[src/rtl/scl_row_packer.sv]
// Packs the scaled RGB pixel stream into 32-bit little-endian words, zero-pads every line
// to a 4-byte boundary and buffers the words in a show-ahead FIFO for the frame writer.
module scl_row_packer #(
    parameter int FIFO_DEPTH = 16,
    parameter int WIDTH_W    = 13
) (
    input  logic                          clk_scl,
    input  logic                          rst_scl,
    input  logic                          scl_o_vsync,
    input  logic                          scl_o_data_en,
    input  logic [7:0]                    scl_o_data_r,
    input  logic [7:0]                    scl_o_data_g,
    input  logic [7:0]                    scl_o_data_b,
    input  logic [WIDTH_W-1:0]            pk_cfg_width,
    output logic                          pk_o_valid,
    input  logic                          pk_i_ready,
    output logic [31:0]                   pk_o_data,
    output logic                          pk_o_sof,
    output logic                          pk_o_eol,
    output logic                          pk_o_ovf,
    output logic [$clog2(FIFO_DEPTH):0]   pk_o_level
);
    localparam int PW = $clog2(FIFO_DEPTH);
    localparam int LW = PW + 1;
    localparam logic [LW:0] DEPTH_L = (LW + 1)'(FIFO_DEPTH);

    typedef struct packed {
        logic        sof;
        logic        eol;
        logic [31:0] data;
    } word_t;

    logic               vsync_q;
    logic [1:0]         lane_q, lane_d;
    logic [23:0]        asm_q, asm_d;
    logic [WIDTH_W-1:0] cnt_q, cnt_d;
    logic [WIDTH_W-1:0] width_q, width_d;
    logic               sof_pend_q, sof_pend_d;
    logic               ovf_q, ovf_d;
    logic [PW-1:0]      wr_ptr_q, wr_ptr_d, rd_ptr_q, rd_ptr_d, wr_ptr_nx;
    logic [LW-1:0]      level_q, level_d;
    word_t              mem_q [FIFO_DEPTH];

    logic               rise, line_end, push0, push1, sof_base;
    logic [1:0]         lane_base;
    logic [23:0]        asm_base;
    logic [WIDTH_W-1:0] cnt_base;
    logic [2:0]         n_bytes;
    logic [47:0]        merged;
    word_t              word0, word1, head;
    logic               pop, acc0, acc1;
    logic [1:0]         n_acc;
    logic [LW:0]        free;

    // Packing: a vsync rise discards the open word before this cycle's pixel is merged.
    always_comb begin
        // NOTE: every signal gets a default before any branch, so no path leaves one unassigned (no latch).
        rise      = scl_o_vsync & ~vsync_q;
        lane_base = rise ? 2'd0 : lane_q;
        asm_base  = rise ? 24'd0 : asm_q;
        cnt_base  = rise ? '0 : cnt_q;
        width_d   = rise ? pk_cfg_width : width_q;
        sof_base  = rise | sof_pend_q;
        merged    = {24'd0, asm_base}
                  | ({24'd0, scl_o_data_b, scl_o_data_g, scl_o_data_r} << {lane_base, 3'b000});
        n_bytes   = {1'b0, lane_base} + 3'd3;
        line_end  = (cnt_base == width_d - WIDTH_W'(1));
        lane_d     = lane_base;
        asm_d      = asm_base;
        cnt_d      = cnt_base;
        sof_pend_d = sof_base;
        push0      = 1'b0;
        push1      = 1'b0;
        word0      = '0;
        word1      = '0;
        if (scl_o_data_en) begin
            cnt_d = line_end ? '0 : cnt_base + WIDTH_W'(1);
            push0 = n_bytes[2] | line_end;
            word0.data = merged[31:0];
            if (line_end) begin
                lane_d = 2'd0;
                asm_d  = 24'd0;
                // A line closing with bytes past the full word needs a second, padded word.
                if (n_bytes > 3'd4) begin
                    push1      = 1'b1;
                    word1.data = {16'd0, merged[47:32]};
                    word1.eol  = 1'b1;
                end else begin
                    word0.eol = 1'b1;
                end
            end else if (n_bytes[2]) begin
                lane_d = n_bytes[1:0];
                asm_d  = {8'd0, merged[47:32]};
            end else begin
                lane_d = 2'd3;
                asm_d  = merged[23:0];
            end
            if (push0) begin
                word0.sof  = sof_base;
                sof_pend_d = 1'b0;
            end
        end
    end

    always_comb begin
        pop       = (level_q != '0) & pk_i_ready;
        free      = DEPTH_L - {1'b0, level_q} + (LW + 1)'(pop);
        acc0      = push0 & (free != '0);
        acc1      = push1 & (free >= (LW + 1)'(2));
        n_acc     = {1'b0, acc0} + {1'b0, acc1};
        ovf_d     = ovf_q | (push0 & ~acc0) | (push1 & ~acc1);
        wr_ptr_nx = wr_ptr_q + PW'(1);
        wr_ptr_d  = wr_ptr_q + PW'(n_acc);
        rd_ptr_d  = rd_ptr_q + PW'(pop);
        level_d   = level_q + LW'(n_acc) - LW'(pop);
    end

    always_ff @(posedge clk_scl) begin
        // NOTE: sequential state uses non-blocking assignments so all flops update from pre-edge values.
        if (rst_scl) begin
            vsync_q    <= 1'b0;
            lane_q     <= 2'd0;
            asm_q      <= 24'd0;
            cnt_q      <= '0;
            width_q    <= pk_cfg_width;
            sof_pend_q <= 1'b1;
            ovf_q      <= 1'b0;
            wr_ptr_q   <= '0;
            rd_ptr_q   <= '0;
            level_q    <= '0;
        end else begin
            vsync_q    <= scl_o_vsync;
            lane_q     <= lane_d;
            asm_q      <= asm_d;
            cnt_q      <= cnt_d;
            width_q    <= width_d;
            sof_pend_q <= sof_pend_d;
            ovf_q      <= ovf_d;
            wr_ptr_q   <= wr_ptr_d;
            rd_ptr_q   <= rd_ptr_d;
            level_q    <= level_d;
        end
    end

    // NOTE: storage is not reset; the level counter alone decides which entries are meaningful.
    always_ff @(posedge clk_scl) begin
        if (acc0) mem_q[wr_ptr_q]  <= word0;
        if (acc1) mem_q[wr_ptr_nx] <= word1;
    end

    always_comb begin
        head       = mem_q[rd_ptr_q];
        pk_o_valid = (level_q != '0);
        pk_o_data  = pk_o_valid ? head.data : 32'd0;
        pk_o_sof   = pk_o_valid & head.sof;
        pk_o_eol   = pk_o_valid & head.eol;
        pk_o_ovf   = ovf_q;
        pk_o_level = level_q;
    end
endmodule

[config.mk]
export PLATFORM = asap7
export DESIGN_NAME = scl_row_packer
export DESIGN_NICKNAME = d
export VERILOG_FILES = /design/src/rtl/scl_row_packer.sv
export SDC_FILE = /design/constraint.sdc
export NUM_CORES = 1
export LEC_CHECK = 0
export BUFFER_PORTS_ARGS = -buffer_cell BUFx2_ASAP7_75t_R
export CAP_MARGIN = 20
export CORE_ASPECT_RATIO = 1.4
export CORE_MARGIN = 0.75
export CORE_UTILIZATION = 60
export CORNER = TC
export DETAILED_ROUTE_END_ITERATION = 10
export PLACE_DENSITY = 0.79
export SLEW_MARGIN = 20
export SYNTH_ARGS = -nofsm -noshare
export SYNTH_HDL_FRONTEND = slang
export SYNTH_SLANG_ARGS = --single-unit
[constraint.sdc]
# times in ps, capacitances in fF
create_clock -name clk_scl -period 955 [get_ports clk_scl]
set_input_delay 191 -clock clk_scl [delete_from_list [all_inputs] [get_ports clk_scl]]
set_output_delay 191 -clock clk_scl [all_outputs]
set_load 3 [all_outputs]
==> summary.md, run 1 <==
| Metric | Value |
|---|---|
| Status | `completed` |
| I/O Buffers | `82` |
| Crit path launch | `rd_ptr_q[1]` |
| Final instance area | `485 um2` |
| Largest net degree at the start of global routing | `134` |
| Final Wtd Congestion | `0.641` |
| Mapped Area | `479 um2` |
| Worst EP arrival | `617 ps` |
| Die area | `886 um2` |
| Drt total wl | `13600 um` |
| Routed wl M3 | `6880 um` |
| Area Growth Syn to Fin | `1.21%` |
| Hold-fix buffers at CTS | `0` |
| CP cell instances | `BUFx6f -> OA211x2 -> OR3x1 -> OA211x2 -> OA21x2 -> BUFx2` |
| Number of synthesized register bits | `612` |
| Share of cells above drive strength 1 | `23.3%` |
| Largest delay share family, worst path | `compound AO/OA/AOI/OAI gates` |
| Yosys warnings | `1` |
| FP Rows | `123` |
| Register area | `179 um2` |
| Required time of the worst setup path | `764 ps` |
| Leakage | `0.468 uW` |
| Num CTS Buffers | `30` |
| Worst R2R Start | `vsync_q` |
| Detail Route M4 WL | `2150 um` |
| # setup viols final | `0` |
| Mean Syn Cell Area | `0.125 um2` |
| Post-DP Area | `470 um2` |
| H-tree depth | `1` |
| PwrDens | `4660 mW/mm2` |
| Worst setup EP type | `output port` |
| Top Ports | `83` |
| Vias in the first global route | `31600` |
| Register area share after synthesis | `37.3%` |
| CP most frequent cell | `OA211x2` |
| CP startpoint kind | `register` |
| RSZ-0062 raised after global routing | `false` |
| Rel. slew slack | `6.01%` |
| Final hold vios | `0` |
| Most frequent cells in the layout | `DFFHQNx1 (609), INVx1 (438), NAND2x1 (423)` |
| Min-delay src | `mem_q[2][32]` |
| Clk buf depth | `3` |
| Setup Fix Bufs, Post-CTS | `0` |
| DP Wirelength | `8820 um` |
| Die X | `25.4 um` |
| Antenna viol nets, final | `0` |
| WP buf/inv | `2` |
| Max-Cap Viols | `0` |
| Initial DRC count | `1056` |
| Slew @ Worst Pin | `301 ps` |
| Fill count | `4162` |
| Worst Hold Class | `reg -> reg` |
| CTS resizes | `0` |
| Worst-case clock skew | `13.1 ps` |
| Pre-antenna DRT Iters | `4` |
| # diodes | `0` |
| Clock latency on the worst-skew pair | `109 ps` |
| Drt drc | `0` |
| Most common cell after layout, fill and taps aside | `DFFHQNx1` |
| Root Driver | `BUFx8` |
| Wirelength per Cell | `3.48 um` |
| Clock slew at reported path FFs | `19 ps` |
| Initial Util | `60.4%` |
| Vias | `37200` |
| Post-route clock period utilization | `84.6%` |
| Slowest-stage cell, CP | `DFFHQNx3` |
| M2 Routed Length | `3940 um` |
| WS Path Type | `reg -> out` |
| Die Ht | `34.9 um` |
| All-Layer GR Usage | `17.8%` |
| Max IR drop VDD | `2.06 mV` |
| Vias per inst | `9.50` |
| F_max | `1240 MHz` |
| First-pass GRT wire length | `19300 um` |
| Minimum clock period | `808 ps` |
| FFs w/ async S/R, synth | `0%` |
| Worst Path Max Fanout | `100` |
| Synth Net Count | `3874` |
| Core area | `793 um2` |
| Max-slew violation count | `0` |
| Main synth FF type | `DFFHQNx1` |
| Clock sinks | `612` |
| Final #Nets | `3690` |
| Total grt overflow | `0` |
| Worst path max stage delay | `142 ps` |
| Area of the multi-input gates | `254 um2` |
| Setup TNS | `0 ps` |
| Post-synth cell types | `49` |
| Cell count after synthesis | `3830` |
| CTS tree | `built` |
==> routing by layer <==
metal  share of wire, %  vias to the layer above  GRT usage [%]
M3                   50                     3533           38.2
M6                0.095                        2         0.0925
M5                  4.8                        8           5.47
M4                   16                      376           4.50
M1                    -                    13100              -
M7                0.022                        -         0.0373
M2                   29                    20200           38.2
==> state kept, by name, summed over array words and instances (netlist names) <==
signal,cells
width_q,13
rd_ptr_q,4
wr_ptr_q,4
lane_q,2
pk_o_ovf,1
pk_o_level,5
asm_q,24
vsync_q,1
sof_pend_q,1
mem_q,544
cnt_q,13
==> power by group <==
group | leakage [uW] | internal [uW] | switching (uW) | total [uW]
Combinational | 0.313 | 404 | 385 | 789
Clock | 0.0213 | 297 | 271 | 568
Sequential | 0.134 | 851 | 50.2 | 901
==> stage by stage <==
| stage | setup slack, ps | util (%) | hold slack, ps | total power (uW) | std cells |
|---|---|---|---|---|---|
| 2_1_floorplan | 184 | - | 50.7 | 1580 | 3830 |
| 3_3_place_gp | 118 | 59.3 | 52.0 | 1700 | 3859 |
| 3_5_place_dp | 113 | 59.3 | 52.6 | 1700 | 3859 |
| 4_1_cts | 188 | 61.1 | 52.5 | 2240 | 3914 |
| 5_1_grt | 166 | 61.1 | 53.9 | 2300 | 3915 |
| 6_report | 147 | 61.1 | 52.3 | 2260 | 3915 |
==> synth_stat cells, types with 10 or more instances <==
library cell,count,area share (%)
OAI21x1,57,1.4
XNOR2x2,18,0.60
OR2x2,22,0.40
NOR2x1,60,1.1
DFFHQNx1,612,37
AO32x1,93,2.3
AO21x1,351,6.4
NAND2x1,423,7.7
AOI22x1,47,1.4
INVx1,440,4.0
AOI21x1,32,0.78
OA21x2,60,1.3
AND3x1,155,2.8
OAI22x1,94,2.9
AO22x1,177,4.8
XOR2x2,11,0.37
OA211x2,380,9.3
AND2x2,117,2.1
AND4x1,28,0.60
OR3x1,210,3.8
BUFx2,309,4.7
BUFx3,29,0.53
AO221x1,10,0.30
BUFx4f,10,0.24
==> area by class of cell <==
type | instances | share of cell area (%)
Tap cell | 246 | 1.48
Timing Repair Buffer | 138 | 2.45
Clock inverter | 4 | 0.0812
Multi-Input combinational cell | 2424 | 52.4
Sequential cell | 612 | 36.8
Clock buffer | 51 | 2.77
Inverter | 440 | 3.98
==> path summary, 6_finish.rpt <==
check | slack [ps] | endpoint | cells after the start
hold reg to reg | 52 | mem_q[2][32] | 1
hold / removal | 52 | mem_q[2][32] | 1
setup / recovery | 147 | pk_o_data[18] | 6
setup reg to reg | 202 | mem_q[9][32] | 12
==> worst reg2reg max path, stage by stage, from the launching register on <==
cell	delay, ps
DFFHQNx1	103
NAND2x2	62
BUFx3	57
OR3x1	44
AOI22x1	23
AND3x4	32
AND5x2	47
OA31x2	37
AO21x2	33
BUFx3	49
AND4x2	106
NOR2x1	96
AOI22x1	40
==> logic make-up after synthesis <==
logic type / Yosys count / share of synthesized area, %
compound gates: 1323 / 31.7
xor+xnor: 29 / 0.971
fa+ha+maj: 2 / 0.0852
buf+inv: 794 / 9.70
flops: 612 / 37.3
simple gates: 1070 / 20.3
Power figures use the tool's default switching activity.
==> inputs of run 2 (changes only) <==
--- a/config.mk
+++ b/config.mk
@@ -9,7 +9,7 @@
 export CAP_MARGIN = 20
 export CORE_ASPECT_RATIO = 1.4
 export CORE_MARGIN = 0.75
-export CORE_UTILIZATION = 60
+export CORE_UTILIZATION = 57
 export CORNER = TC
 export DETAILED_ROUTE_END_ITERATION = 10
 export PLACE_DENSITY = 0.79
==> constraint.sdc (replaced) <==
# times in ps, capacitances in fF
create_clock -name clk_scl -period 720 [get_ports clk_scl]
set_input_delay 144 -clock clk_scl [delete_from_list [all_inputs] [get_ports clk_scl]]
set_output_delay 144 -clock clk_scl [all_outputs]
set_load 3 [all_outputs]
==> run 2 against run 1 <==
  * Die area rose by 5.0%
  * Via count is 0.17% higher
  * Setup slack got worse by 110 ps
  * Non-clock buffer count up 87
  * Sequential power rose by 32%
  * Highest routed layer unchanged
  * Wire length rose by 0.54%
  * Count of clock-buffer cells in the layout shrank 3
  * Sequential share of layout area decreased by 0.77 points
  * Largest power group unchanged
  * Sequential cell count unchanged
  * Largest cell class unchanged
==> summary.md, run 2 (same netlist as run 1, synthesis figures left out) <==
| Metric | Value |
|---|---|
| Drt total wl | `13700 um` |
| Die area | `931 um2` |
| Minimum clock period | `682 ps` |
| Crit path launch | `rd_ptr_q[2]` |
| Most frequent cells in the layout | `DFFHQNx1 (609), INVx1 (438), NAND2x1 (423)` |
| Pre-antenna DRT Iters | `5` |
| Antenna viol nets, final | `0` |
| CTS resizes | `0` |
| Biggest register | `mem_q` |
| Total grt overflow | `0` |
| Leakage | `0.491 uW` |
| First-pass GRT wire length | `19500 um` |
| Wirelength per Cell | `3.42 um` |
| Vias in the first global route | `32400` |
| Worst setup EP type | `output port` |
| Max reg flops | `544` |
| Top Ports | `83` |
| CTS tree | `built` |
| H-tree depth | `1` |
| Clock latency on the worst-skew pair | `111 ps` |
| Vias per inst | `9.30` |
| FP Rows | `126` |
| Slew @ Worst Pin | `214 ps` |
| # diodes | `0` |
| Initial Util | `57.5%` |
| Max IR drop VDD | `2.69 mV` |
| Largest registers | `mem_q (544), asm_q (24)` |
| PwrDens | `6100 mW/mm2` |
| Worst Path Max Fanout | `43` |
| Final #Nets | `3777` |
| Final Wtd Congestion | `0.618` |
| CP startpoint kind | `register` |
| Setup Fix Bufs, Post-CTS | `0` |
| Max-Cap Viols | `0` |
| Root Driver | `BUFx8` |
| # setup viols final | `0` |
| Worst EP arrival | `538 ps` |
| Worst R2R Start | `vsync_q` |
| Post-route clock period utilization | `94.7%` |
| F_max | `1470 MHz` |
| DP Wirelength | `9350 um` |
| Min-delay src | `mem_q[7][32]` |
| Rel. slew slack | `33.2%` |
| Final hold vios | `0` |
| Die X | `26.0 um` |
| Hold slack | `51.8 ps` |
| Reg2reg path depth | `13` |
| I/O Buffers | `82` |
| All-Layer GR Usage | `17.2%` |
| Die Ht | `35.8 um` |
| Fill count | `4267` |
| Max-slew violation count | `0` |
| Hold-fix buffers at CTS | `0` |
| Worst Hold Class | `reg -> reg` |
| Clock sinks | `612` |
| WS Path Type | `reg -> out` |
| Share of cells above drive strength 1 | `25.1%` |
| RSZ-0062 raised after global routing | `false` |
| Clk buf depth | `3` |
| Status | `completed` |
| Clock slew at reported path FFs | `21 ps` |
| Drt drc | `0` |
| Largest net degree at the start of global routing | `139` |
| Num CTS Buffers | `30` |
| Area Growth Syn to Fin | `3.36%` |
| Worst-case clock skew | `15.9 ps` |
| Setup TNS | `0 ps` |
| Vias | `37300` |
| Most common cell after layout, fill and taps aside | `DFFHQNx1` |
| Hold Path Cell Cnt | `1` |
| Core area | `832 um2` |
| Required time of the worst setup path | `576 ps` |
| Initial DRC count | `1212` |
[run 2: changes by cell type in the layout (fill, tap and decap cells not counted)]
cell          delta
BUFx10           -1
BUFx24           +2
BUFx3           +57
BUFx4f           -1
BUFx6f          +27
CKINVDCx5p33     +1
INVx5            +2
INVx8            +1
[run 2: critical path, stage by stage (launching register included)]
cell and delay, ps:
DFFHQNx2 110, INVx2 93, BUFx6f 57, OR3x1 44, OA211x2 35, OA21x2 29
BUFx2 26
[run 2: area by class of cell]
| cell class | count | area [um2] | area share, % |
|---|---|---|---|
| multi-input cells | 2424 | 254 | 51.3 |
| flip-flops and latches | 612 | 179 | 36.1 |
| repair buffers | 225 | 21.4 | 4.33 |
| inverters | 440 | 19.3 | 3.90 |
| clock buffers | 48 | 13.4 | 2.70 |
| well taps | 252 | 7.35 | 1.48 |
| clock inverters | 8 | 1.06 | 0.215 |
[run 2: metrics by stage]
stage                     area (um2)  std cells  util [%]  worst slack (ps)  total power (uW)
after global routing             495       4009      59.5              33.6              3080
after CTS                        495       4008      59.4              55.5              3000
final                            495       4009      59.5              37.8              3020
after detailed placement         480       3952      57.7              11.4              2280
after floorplan                  479       3830         -             0.435              2100
after global placement           480       3952      57.7              12.6              2270
[run 2: where the power goes]
group          total [uW]  switching, uW  internal [uW]
logic                1060            523            540
registers            1190           62.5           1130
clock network         768            368            400
[run 2: routing by layer]
metal	track usage, %	wire [um]	share of wire, %	vias to the layer above
M3	38.8	7250	53	3245
M2	35.3	3950	29	20400
M5	4.89	607	4.4	13
M1	-	-	-	13300
M6	0.00680	7	0.051	8
M4	3.86	1880	14	376
M7	0.138	15	0.11	-
[run 2: path summary, 6_finish.rpt]
check	to	slack, ps
worst max-delay path	pk_o_data[23]	38
worst max register to register	mem_q[2][21]	57
worst min-delay path	mem_q[7][32]	52
worst min register to register	mem_q[7][32]	52
==> inputs of run 3 (changes only) <==
--- a/config.mk
+++ b/config.mk
@@ -5,14 +5,14 @@
 export SDC_FILE = /design/constraint.sdc
 export NUM_CORES = 1
 export LEC_CHECK = 0
+export ABC_AREA = 1
 export BUFFER_PORTS_ARGS = -buffer_cell BUFx2_ASAP7_75t_R
 export CAP_MARGIN = 20
 export CORE_ASPECT_RATIO = 1.4
 export CORE_MARGIN = 0.75
-export CORE_UTILIZATION = 57
+export CORE_UTILIZATION = 30
 export CORNER = TC
 export DETAILED_ROUTE_END_ITERATION = 10
-export PLACE_DENSITY = 0.79
 export SLEW_MARGIN = 20
 export SYNTH_ARGS = -nofsm -noshare
 export SYNTH_HDL_FRONTEND = slang
==> run 3 against run 2 <==
  * Global-route usage is 6.9 points lower
  * Critical path depth grew 13
  * Combinational power rose by 6%
  * Final cell count is 15% higher
==> summary.md, run 3 <==
| Metric | Value |
|---|---|
| Status | `completed` |
| Total grt overflow | `0` |
| Hold-fix buffers at CTS | `0` |
| Final instance area | `550 um2` |
| R2R setup slack | `25 ps` |
| Largest net degree at the start of global routing | `118` |
| I/O Buffers | `82` |
| Final #Nets | `4156` |
| Dpl ws | `-3.84 ps` |
| Worst Path Max Fanout | `33` |
| Setup Fix Bufs, Post-CTS | `0` |
| Mean Syn Cell Area | `0.125 um2` |
| Min-delay src | `mem_q[6][28]` |
| Leakage | `0.524 uW` |
| Most frequent cells in the layout | `AO21x1 (807), DFFHQNx1 (609), NAND2x1 (542)` |
| Most common cell after layout, fill and taps aside | `AO21x1` |
| Setup slack after layout | `25.4 ps` |
| Hold Path Sink | `mem_q[6][28]` |
| Root Driver | `BUFx16f` |
| Number of synthesized register bits | `612` |
| Vias per inst | `8.39` |
| Final hold vios | `0` |
| FFs w/ async S/R, synth | `0%` |
| Hold Path Cell Cnt | `1` |
| Worst EP arrival | `774 ps` |
| WS Path Type | `reg -> reg` |
| Non-Filler Instances | `4595` |
| Rel. slew slack | `32.8%` |
| Mapped Area | `521 um2` |
| First-pass GRT wire length | `22900 um` |
| Area leader, netlist | `DFFHQNx1` |
| Worst-case clock skew | `12.9 ps` |
| Synth Net Count | `4204` |
| Core area | `0.00173 mm2` |
| Clock sinks | `612` |
| RSZ-0062 raised after global routing | `false` |
| Register area | `179 um2` |
| Initial Util | `30.1%` |
| Yosys warnings | `1` |
| Cell count after synthesis | `4160` |
| Reg2Reg Capture Point | `mem_q[2][6]` |
| Post-route clock period utilization | `96.5%` |
| Antenna viol nets, final | `0` |
| Drt drc | `0` |
| WP buf/inv | `5` |
| Final Wtd Congestion | `0.604` |
| Die X | `36.7 um` |
| # diodes | `0` |
| Share of the synthesized area in the top cell type | `34.3%` |
| Post-synth cell types | `40` |
| Vias | `38500` |
| Max reg flops | `544` |
| Slew @ Worst Pin | `215 ps` |
| Register area share after synthesis | `34.3%` |
| CP most frequent cell | `NAND2x2` |
| Main synth FF type | `DFFHQNx1` |
| Max-slew violation count | `0` |
| Largest registers | `mem_q (544), asm_q (24)` |
| Fill count | `7938` |
| Num CTS Buffers | `35` |
| Die area | `0.00186 mm2` |
| Reg2reg path depth | `19` |
| All-Layer GR Usage | `10.2%` |
| Placed cell count | `4529` |
| Post-DP Area | `530 um2` |
| Die Ht | `50.8 um` |
| Drt total wl | `16500 um` |
| PwrDens | `5930 mW/mm2` |
| Top-count cell post-synth | `AO21x1` |
| Max IR drop VDD | `2.77 mV` |
| Required time of the worst setup path | `800 ps` |
| Max-Cap Viols | `0` |
| Minimum clock period | `695 ps` |
| F_max | `1440 MHz` |
| Clock slew at reported path FFs | `17 ps` |
| Vias in the first global route | `33500` |
| Synth top cells by count | `AO21x1 (807), DFFHQNx1 (612), NAND2x1 (542)` |
| Synth area leaders | `DFFHQNx1 (34%), AO21x1 (14%), NAND2x1 (9.1%), AOI21x1 (5.2%), OAI22x1 (4.9%)` |
| Initial DRC count | `591` |
| Clock latency on the worst-skew pair | `91 ps` |
| # setup viols final | `0` |
| Clk buf depth | `3` |
| FP Rows | `182` |
| Share of cells above drive strength 1 | `18.9%` |
| Area of the multi-input gates | `302 um2` |
| Area Growth Syn to Fin | `5.70%` |
| Biggest register | `mem_q` |
| Pre-antenna DRT Iters | `6` |
| Slowest-stage cell, CP | `INVx2` |
| CTS resizes | `0` |
| Worst path max stage delay | `59 ps` |
| Largest delay share family, worst path | `simple AND/OR/NAND/NOR gates` |
| Worst Hold Class | `reg -> reg` |
| H-tree depth | `2` |
| Worst R2R Start | `vsync_q` |
| CTS tree | `built` |
| DP Wirelength | `11600 um` |
| Worst setup EP type | `register` |
| Wirelength per Cell | `3.58 um` |
| Top Ports | `83` |
| CP startpoint kind | `register` |
| Design Power | `3260 uW` |
| CP cell instances | `BUFx3 -> NAND2x2 -> INVx4 -> AOI21x1 -> NAND2x2 -> NOR2x2 -> NAND2x2 -> NOR2x1 -> XNOR2x2 -> OAI21x1 -> NOR2x1 -> AOI21x1 -> NOR3x2 -> BUFx6f -> NAND2x2 -> BUFx6f -> INVx2 -> NAND2x1 -> NAND3x1` |
[run 3: cell type report]
class	count	area share, %
clock inverters	14	0.313
inverters	266	2.17
repair buffers	258	4.65
clock buffers	50	3.19
flip-flops and latches	612	32.4
multi-input cells	2939	54.8
well taps	456	2.42
[run 3: power breakdown]
group	internal [uW]	switching (uW)	total, uW
Clock	554	394	948
Sequential	1140	55.4	1200
Combinational	487	630	1120
[run 3: layer usage]
layer	GRT usage, %	wire (um)
M2	21.8	5730
M3	22.8	8680
M4	2.13	1440
M5	2.49	578
M6	0.00666	1
M7	0.0852	16
[run 3: worst max path at each step]
stage / startpoint / to / slack (ps) / cells past startpoint
2_1_floorplan: scl_o_vsync / pk_o_level[4] / 1 / 23
3_3_place_gp: scl_o_vsync / mem_q[2][15] / 2 / 20
3_5_place_dp: scl_o_vsync / mem_q[2][13] / -4 / 20
4_1_cts: rd_ptr_q[2] / pk_o_data[22] / 74 / 7
5_1_grt: vsync_q / mem_q[2][11] / 22 / 19
6_report: vsync_q / mem_q[2][6] / 25 / 19
[run 3: logic make-up after synthesis]
kind of cell | after synthesis | synth area share (%)
AOI/OAI and AO/OA | 1494 | 30.7
xor gates and xnor gates | 16 | 0.493
adders and majority gates | 2 | 0.0784
buffers and inverters | 609 | 7.78
DFF | 612 | 34.3
and+or+nand+nor | 1427 | 26.7
[run 3: per-stage QoR]
step | hold WS [ps] | utilization [%] | setup TNS [ps]
2_1_floorplan | 48.6 | - | 0
4_1_cts | 50.3 | 31.8 | 0
3_5_place_dp | 50.3 | 30.7 | -26.3
5_1_grt | 50.9 | 31.9 | 0
6_report | 50.2 | 31.9 | 0
3_3_place_gp | 49.7 | 30.7 | 0
